==> config.mk <==
export PLATFORM = asap7
export DESIGN_NAME = traffic_light_controller
export DESIGN_NICKNAME = d
export VERILOG_FILES = /design/src/rtl/traffic_light_controller.sv
export SDC_FILE = /design/constraint.sdc
export NUM_CORES = 1
export LEC_CHECK = 0
export ABC_AREA = 1
export ABC_CLOCK_PERIOD_IN_PS = 150
export BUFFER_PORTS_ARGS = -buffer_cell BUFx2_ASAP7_75t_R
export CAP_MARGIN = 0
export CORE_UTILIZATION = 48
export CORNER = BC
export DETAILED_ROUTE_END_ITERATION = 8
export GPL_TIMING_DRIVEN = 0
export HOLD_SLACK_MARGIN = 8.0
export PLACE_DENSITY = 0.85
export SYNTH_ARGS = -nofsm -noshare
export SYNTH_HDL_FRONTEND = slang
export SYNTH_SLANG_ARGS = --single-unit
==> constraint.sdc <==
# times in ps, capacitances in fF
create_clock -name clk -period 150 [get_ports clk]
set_input_delay 7.5 -clock clk [delete_from_list [all_inputs] [get_ports clk]]
set_output_delay 7.5 -clock clk [all_outputs]
set_load 2 [all_outputs]
==> src/rtl/traffic_light_controller.sv <==
`default_nettype none
// ============================================================================
//  Module   : traffic_light_controller
//  Purpose  : Fixed-time Moore controller for a T-junction with heads
//             M1, M2 (main road), MT (protected main turn) and S (side road).
//             Six timed phases S1..S6. When TLC_ALL_RED_EN is defined, an
//             all-red clearance phase AR sits between S6 and S1.
//  Revision : 1.0 - initial release
// ============================================================================
module traffic_light_controller #(
  parameter int T_MAIN   = 7,
  parameter int T_YEL    = 2,
  parameter int T_TURN   = 5,
  parameter int T_SIDE   = 3,
  parameter int T_ALLRED = 1
) (
  input  logic       clk,
  input  logic       rst,
  output logic [2:0] light_M1,
  output logic [2:0] light_S,
  output logic [2:0] light_MT,
  output logic [2:0] light_M2
);

  // Lamp codes, one-hot {green, yellow, red}
  localparam logic [2:0] C_RED = 3'b001;
  localparam logic [2:0] C_YEL = 3'b010;
  localparam logic [2:0] C_GRN = 3'b100;

  // The counter only reaches duration-1, so clog2 of the longest phase is
  // enough bits. T_ALLRED is always included so the width does not depend
  // on the build option. A floor of 4 bits is kept.
  localparam int C_MAX_AB  = (T_MAIN > T_YEL) ? T_MAIN : T_YEL;
  localparam int C_MAX_CD  = (T_TURN > T_SIDE) ? T_TURN : T_SIDE;
  localparam int C_MAX_ABC = (C_MAX_AB > C_MAX_CD) ? C_MAX_AB : C_MAX_CD;
  localparam int C_MAX_T   = (C_MAX_ABC > T_ALLRED) ? C_MAX_ABC : T_ALLRED;
  localparam int C_CW      = ($clog2(C_MAX_T) < 4) ? 4 : $clog2(C_MAX_T);

`ifdef TLC_ALL_RED_EN
  typedef enum logic [2:0] {
    S1 = 3'd0, S2 = 3'd1, S3 = 3'd2, S4 = 3'd3, S5 = 3'd4, S6 = 3'd5, AR = 3'd6
  } state_t;
`else
  typedef enum logic [2:0] {
    S1 = 3'd0, S2 = 3'd1, S3 = 3'd2, S4 = 3'd3, S5 = 3'd4, S6 = 3'd5
  } state_t;
`endif

  state_t            r_state;
  state_t            w_next;
  logic [C_CW-1:0]   r_cnt;
  logic [C_CW-1:0]   w_last_cnt;

  // Phase length (as final counter value) and successor of the current state
  always_comb begin
    w_last_cnt = C_CW'(T_MAIN - 1);
    w_next     = S1;
    case (r_state)
      S1: begin w_last_cnt = C_CW'(T_MAIN - 1); w_next = S2; end
      S2: begin w_last_cnt = C_CW'(T_YEL - 1);  w_next = S3; end
      S3: begin w_last_cnt = C_CW'(T_TURN - 1); w_next = S4; end
      S4: begin w_last_cnt = C_CW'(T_YEL - 1);  w_next = S5; end
      S5: begin w_last_cnt = C_CW'(T_SIDE - 1); w_next = S6; end
`ifdef TLC_ALL_RED_EN
      S6: begin w_last_cnt = C_CW'(T_YEL - 1);    w_next = AR; end
      AR: begin w_last_cnt = C_CW'(T_ALLRED - 1); w_next = S1; end
`else
      S6: begin w_last_cnt = C_CW'(T_YEL - 1);  w_next = S1; end
`endif
      default: begin w_last_cnt = '0; w_next = S1; end
    endcase
  end

  // State and phase counter: counter restarts at 0 on every state entry
  always_ff @(posedge clk) begin
    if (rst) begin
      r_state <= S1;
      r_cnt   <= '0;
    end else if (r_cnt == w_last_cnt) begin
      r_state <= w_next;
      r_cnt   <= '0;
    end else begin
      r_cnt   <= r_cnt + 1'b1;
    end
  end

  // Moore lamp decode straight from the state register; unknown codes go red
  always_comb begin
    light_M1 = C_RED;
    light_M2 = C_RED;
    light_MT = C_RED;
    light_S  = C_RED;
    case (r_state)
      S1: begin light_M1 = C_GRN; light_M2 = C_GRN; end
      S2: begin light_M1 = C_GRN; light_M2 = C_YEL; end
      S3: begin light_M1 = C_GRN; light_MT = C_GRN; end
      S4: begin light_M1 = C_YEL; light_MT = C_YEL; end
      S5: begin light_S  = C_GRN; end
      S6: begin light_S  = C_YEL; end
      default: begin end
    endcase
  end

endmodule
`default_nettype wire

**Yosys cells after proc, flatten, opt, wreduce, memory -nomap -nowiden**

Index checks and enable logic that the tools add are counted.

- Logic and storage cells: 19
- Output and inout port bits: 12
- Flip-flop bits (word level): 7
- Bits in read-only memories: 0
- Bits of input ports: 2
- Memories: 0
- Bits in latches: 0
- Memory bits (writable): 0

- Multipliers: 0
- Div/mod/pow operators: 0
- Reduce and logical (&&, ||, !) cells: 4
- Shift-type cells: 0
- Equality and inequality tests: 6
- Bitwise operators: 0
- Mux-type cells: 6
- Magnitude comparators: 0
- Add/sub/neg operators: 1

Operator list:

| operator | number |
|---|---|
| 3-bit case mux with 2 select lines | 4 |
| 3-bit case mux with 5 select lines | 1 |
| 3-bit case mux with 4 select lines | 1 |
| 3-bit by 2-bit equality test with 1-bit output, second input constant | 2 |
| 3-bit equality test, second input constant | 2 |
| 3-bit OR reduction | 2 |
| 4-bit by 1-bit adder with 4-bit output, second input constant | 1 |
| 4-bit equality test | 1 |
| 3-bit by 1-bit equality test with 1-bit output, second input constant | 1 |
| 3-bit logical NOT | 1 |
| 2-bit OR reduction | 1 |

**Depth between registers and ports, before layout**

Gate-level depths: netlist of run 1.

- Depth after elaboration: 5
- Gate-level depth with buffers: 7
- Mapped depth without buffers: 6

**Worst setup path after synthesis of run 1**

OpenSTA, ideal clock, no wires.

- Kind: register -> register
- Start point: reg r_state[0]
- End point: reg r_cnt[0]
- Data required time: 134.6 ps
- Path buffers: 1
- Path slack: -6.5 ps
- Period minus slack after synthesis: 156.5 ps
- Arrival time: 141.1 ps
- Setup time: 15.4 ps
- Cell stages (with the launch flop): 7
- Cells stage by stage: DFFHQNx1 -> BUFx6f -> NAND2x2 -> XOR2x1 -> AOI21x1 -> AO21x2 -> NOR2x1

- Cells in the longest elaborated chain, start to end: 5
- Elaborated cells between the ends (all ways): 10
- Classes of those cells: eq/ne: 6; mux: 1; reduce/logical: 3

Ends and longest elaborated chain:

| item | RTL line | RTL |
|---|---|---|
| start: declaration | 49 | `state_t r_state;` |
| start signal: assignment | 80 | `r_state <= w_next;` |
| 3-bit by 1-bit equality test with 1-bit output, or another cell as far along | 58 | `case (r_state)` |
| 3-bit OR reduction (no source line) | - |  |
| 3-bit case mux with 4 select lines (*) | 58 |  |
| 4-bit equality test (*) | 79 | `end else if (r_cnt == w_last_cnt) begin` |
| 2-bit OR reduction (no source line) (*) | - |  |
| end signal: assignment | 83 | `r_cnt <= r_cnt + 1'b1;` |
| end: declaration | 51 | `logic [C_CW-1:0] r_cnt;` |

Every way passes the cells marked *; elsewhere a longest branch is shown, timed or not.
A chain may end at the register's enable or synchronous reset.

**Final worst setup path of run 1**

- Start point: reg r_state[0]
- End point: reg r_state[0]

- Cells in the longest elaborated chain, start to end: 4
- Elaborated cells between the ends (all ways): 10
- Classes of those cells: eq/ne: 6; mux: 2; reduce/logical: 2

Ends and longest elaborated chain:

| item | RTL line |
|---|---|
| 3-bit by 1-bit equality test with 1-bit output, or another cell as far along | 58 |
| 3-bit OR reduction (no source line) | - |
| 3-bit case mux with 4 select lines | 58 |
| 4-bit equality test | 79 |

Several ways; a longest one is shown, not always the timed one.

==> metrics, run 1 <==
Final Wtd Congestion=0.477; row cnt=15; final hold slack=13.5 ps; CP Launch Type=flip-flop; final net count=101; clock tree buffer depth=2; Distinct cells, synth=20; largest net degree at the start of global routing=8; worst skew pair latency=27 ps; share of cells above drive strength 1=0.531; leading area contributor after synthesis=DFFHQNx1; Layout area overhead=45.5%; fin crit share=0.998; Slew HR=0.872; Root Driver=BUFx2; top-count cell post-synth=NOR2x1; port buffer count=13; final core occ=0.732; P_leak=9.89 nW; Wirelength per Cell=between 1 and 1.5 um; cell area after synthesis=8.37 um2; peak supply drop=0.00507 V; top cell type's share of synthesized area=0.244; status=finished, final reports clean; Worst-path clk slew=11 ps; reg2reg setup slack=about 0.32 ps; via-per-instance ratio=4.80; cts bufs inserted=3; crit path DAT=169 ps; slowest stage cell on the critical path=DFFHQNx1; initial DRC count=14; CTS HTree Levels=1; dpl hpwl=109 um; drt drc=0; syn_area_per_cell=0.125 um2; full die area=between 30 and 40 um2; Setup CP Type=reg -> reg; Die Span Y=6.18 um; Worst-Margin Slew=41.1 ps; Die W=6.18 um; TritonCTS clock tree=built; Placeable Area=around 17 um2; main area contributors after synthesis=DFFHQNx1 (24%), NOR2x1 (14%), NAND2x1 (7.3%); Post-DRT Antenna Nets=0; FFs w/ async S/R, synth=0; sequential share of the synthesized area=0.244; Pwr Total=between 0.15 and 0.2 mW; critical path required time=169 ps; Sink Count=7; Mapped Cells=67; WP buf/inv=2; Place WS=-12.3 ps; Main synth FF type=DFFHQNx1; # diodes=0; Total Wirelength=151 um; Initial Utilization=0.504; Crit path largest cell delay=39 ps; global-route wire length before repair=235 um; maximum capacitance violations=0; CP top delay family=flip-flops; Worst Path Max Fanout=7; Post-synth top cells=NOR2x1 (13), DFFHQNx1 (7), NAND2x1 (7); Final setup viols=0; Crit. End Element=flip-flop; Period minus WS final=150 ps; vias in the first global route=599; Tot GR Track Use=0.0511; Seq cells post-synth=7; net count after synthesis=between 60 and 70; DR vias=614; PD cells=16100 nW/um2; Ys Warns=1; grt total ovfl=0; worst path cell trace=BUFx6f > NAND2x2 > XOR2x1 > AOI21x1 > BUFx6f > NAND3x1 > AOI21x1; I/O pin total=14; max frequency=6680 MHz; fin. max-slew vios=0; First-pass DRT Iterations=2; Final Hold Fails=0; Setup WS post-layout=~0.32 ps; clk_skew=1.33 ps; unrepaired setup endpoints after global routing=yes; Hold/Removal Path Class=in -> reg
sequential cells by signal (all words and copies together) (netlist names):
signal   count
r_state      3
r_cnt        4
routing by layer:
layer	share of wire	global-route usage	vias to the layer above	routed length [um]
M1	-	-	261	-
M2	0.31	0.0907	319	47
M3	0.54	0.113	29	82
M4	0.12	0.0258	5	18
M5	0.013	0.0180	0	2
M6	0	0	0	0
M7	0	0	-	0
through the flow:
step,instances,area (um2),setup TNS [ps]
floorplan,67,8.37,-21.1
global placement,110,10.2,-57.6
detailed placement,110,10.2,-66.5
CTS,123,11.4,-0.129
global route,128,12.2,-27.4
finish,128,12.2,0
layout make-up:
cell class                      count  area (um2)
Multi-Input combinational cell     47        5.47
Buffer                              5       0.583
Inverter                            8       0.510
Tap cell                           30       0.875
Timing Repair Buffer               27        2.41
Clock buffer                        4       0.292
Fill cell                          96        4.45
Sequential cell                     7        2.04
where the power goes:
part | switching (mW) | leakage [nW] | internal, mW
registers | 0.00577 | 1.14 | 0.0758
clock network | 0.0260 | 0.174 | 0.0351
logic | 0.0268 | 8.57 | 0.0261
tightest hold or removal path, delay by kind of cell:
family	cells	cell delay (ps)
compound gates	1	6
buf+inv	3	37
timing repair:
item	4_1_cts	5_1_grt
endpoints found under the setup margin	8	10
hold endpoints to repair	6	0
setup buffers	7	5
pin swaps	5	5
resized for setup	1	10
hold buffers	2	0
cells in the final DEF, fill, tap and decap left out:
master,count
NOR2x2,1
AND3x1,1
BUFx3,10
DFFHQNx1,7
AO21x1,2
AO21x2,1
NAND3x2,1
NAND2x1,6
NAND2x2,3
XNOR2x2,2
OAI21x1,5
XOR2x2,2
INVx4,1
BUFx6f,7
XOR2x1,2
INVx6,1
BUFx2,19
INVx2,3
INVx1,3
AOI21x1,5
AND2x2,1
NAND3x1,2
NOR2x1,13
final timing paths:
| path | cells past startpoint | from | to |
|---|---|---|---|
| worst max-delay path | 7 | r_state[0] | r_state[0] |
| worst min-delay path | 4 | rst | r_state[2] |
| worst max register to register | 7 | r_state[0] | r_state[0] |
| worst min register to register | 3 | r_cnt[3] | r_cnt[3] |
logic make-up (layout without fill, tap and decap cells):
logic type / after synthesis / in the layout / synth area share
DFF: 7 / 7 / 0.244
and+or+nand+nor: 28 / 28 / 0.340
buffers and inverters: 13 / 44 / 0.125
AOI/OAI and AO/OA: 13 / 13 / 0.172
xor gates and xnor gates: 6 / 6 / 0.118
(Power assumes the default switching activity.)
==> run 2: changes to the inputs <==
Settings changed: ABC_CLOCK_PERIOD_IN_PS 150 to 190, CORE_AREA set to 1 1 5.1 5.3, CORE_UTILIZATION 48 to not set, DIE_AREA set to 0 0 6.1 6.3, PLACE_DENSITY 0.85 to 0.86.
Clock period 150 ps to 190 ps, I/O delays scaled along.
==> metrics, run 2 (synthesis results as in run 1) <==
status=finished, final reports clean; Place WS=25.7 ps (+38.0 ps); Largest register FFs=4 (unchanged); Die Span Y=6.30 um (+2.0%); drt drc=0 (unchanged); dpl hpwl=104 um (-4.7%); max frequency=6190 MHz (-7.3%); Layout area overhead=27.0%; Initial Utilization=0.510 (+0.00672); cts bufs inserted=3 (unchanged); critical path required time=209 ps (+40 ps); fin. max-slew vios=0 (unchanged); Reg with most FFs=r_cnt; fin crit share=0.850 (-0.148); Final Hold Fails=0 (unchanged); Post-CTS Resized=0 (-1); Total Wirelength=122 um (-19%); crit path DAT=180 ps (+12 ps); Placeable Area=16.4 um2 (-1.3%); Filler cells=102 (+6.3%); share of cells above drive strength 1=0.430 (-0.100); grt total ovfl=0 (unchanged); vias in the first global route=556 (-7.2%); Final setup viols=0 (unchanged); unrepaired setup endpoints after global routing=no; final net count=89 (-12%); Slew HR=0.874 (+0.00187); setup TNS=0 ps (unchanged); DR vias=554 (-9.8%); Wirelength per Cell=1.05 um (-11%); Final Wtd Congestion=0.473 (-0.86%); clock tree buffer depth=2 (unchanged); Tot GR Track Use=0.0473 (-0.00375); Setup WS post-layout=28.5 ps (+28.1 ps); worst skew pair latency=27 ps (about the same); Worst-Margin Slew=40.5 ps (-0.598 ps); I/O pin total=14 (unchanged); Worst-path clk slew=11 ps (about the same); Period minus WS final=162 ps (+11.9 ps); Sink Count=7 (unchanged); Post-DRT Antenna Nets=0 (unchanged); TritonCTS clock tree=built; clk_skew=1.24 ps (-0.0872 ps); Post-CTS Setup Bufs=0 (-7); P_leak=7.61 nW (-23%); Setup CP Type=reg -> reg; global-route wire length before repair=227 um (-3.4%); Hold/Removal Path Class=in -> reg; maximum capacitance violations=0 (unchanged); via-per-instance ratio=4.78 (-0.44%); largest net degree at the start of global routing=9 (+1); final core occ=0.648 (-0.0845); most common cell after layout, fill and taps aside=BUFx2; port buffer count=13 (unchanged); CP Launch Type=flip-flop; final hold slack=15.5 ps (+1.97 ps); PD cells=13700 nW/um2 (-15%); # diodes=0 (unchanged); full die area=38.4 um2 (+0.79%); most frequent cells in the layout=BUFx2 (21), NOR2x1 (13), NAND2x1 (7), DFFHQNx1 (7); peak supply drop=0.00315 V (-38%); First-pass DRT Iterations=4 (+2); Crit. End Element=flip-flop; CTS HTree Levels=1 (unchanged); initial DRC count=4 (-10); Die W=6.10 um (-1.2%); Root Driver=BUFx2; largest registers=r_cnt: 4 flops, r_state: 3 flops; Worst Path Max Fanout=7 (unchanged); row cnt=15 (unchanged)
[run 2: changes by cell type in the layout (fill, tap and decap cells not counted)]
cell	previous run	this run
NAND2x1	6	7
BUFx2	19	21
NAND2x2	3	2
INVx4	1	0
BUFx3	10	0
INVx1	3	4
NAND3x2	1	0
NAND3x1	2	3
BUFx6f	7	3
[run 2: area by class of cell]
cell class | count | area [um2] | share of cell area
Sequential cell | 7 | 2.04 | 0.192
Multi-Input combinational cell | 47 | 5.28 | 0.497
Inverter | 8 | 0.467 | 0.0439
Timing Repair Buffer | 15 | 1.09 | 0.103
Clock buffer | 4 | 0.292 | 0.0274
Tap cell | 30 | 0.875 | 0.0823
Buffer | 5 | 0.583 | 0.0549
[run 2: worst max-delay path, stage by stage (launching register included)]
cell and delay [ps]:
DFFHQNx1 37, BUFx6f 19, NAND2x2 18, XOR2x1 20
AOI21x1 17, AO21x2 30, NOR2x1 9
[run 2: metal layers]
layer	vias to the layer above	part of all wire	wire length [um]	global-route usage
M7	-	0	0	0
M5	0	0.041	5	0.0316
M2	288	0.37	45	0.0930
M4	6	0.098	12	0.0218
M6	0	0	0	0
M1	239	-	-	-
M3	21	0.48	58	0.0871
[run 2: path summary, 6_finish.rpt]
kind,slack (ps),to,startpoint,depth (start not counted)
setup / recovery,28,r_cnt[1],r_state[0],6
hold / removal,15,r_state[1],rst,4
setup reg to reg,28,r_cnt[1],r_state[0],6
hold reg to reg,61,r_cnt[3],r_cnt[3],3
[run 2: what timing repair did]
| action | 4_1_cts | 5_1_grt |
|---|---|---|
| setup endpoints to repair | 0 | 0 |
| hold endpoints to repair | 3 | 0 |
| hold buffers | 2 | 0 |
[run 2: per-stage QoR]
stage          power (mW)  instance area [um2]  std cells
5_1_grt             0.150                 10.6        116
2_1_floorplan      0.0951                 8.37         67
6_report            0.146                 10.6        116
3_3_place_gp       0.0979                 10.2        110
3_5_place_dp       0.0984                 10.2        110
4_1_cts             0.147                 10.6        116
[run 2: power breakdown]
part           leakage (nW)  switching [mW]  internal (mW)
Sequential             1.14         0.00450         0.0599
Combinational          6.29          0.0184         0.0149
Clock                 0.174          0.0203         0.0277
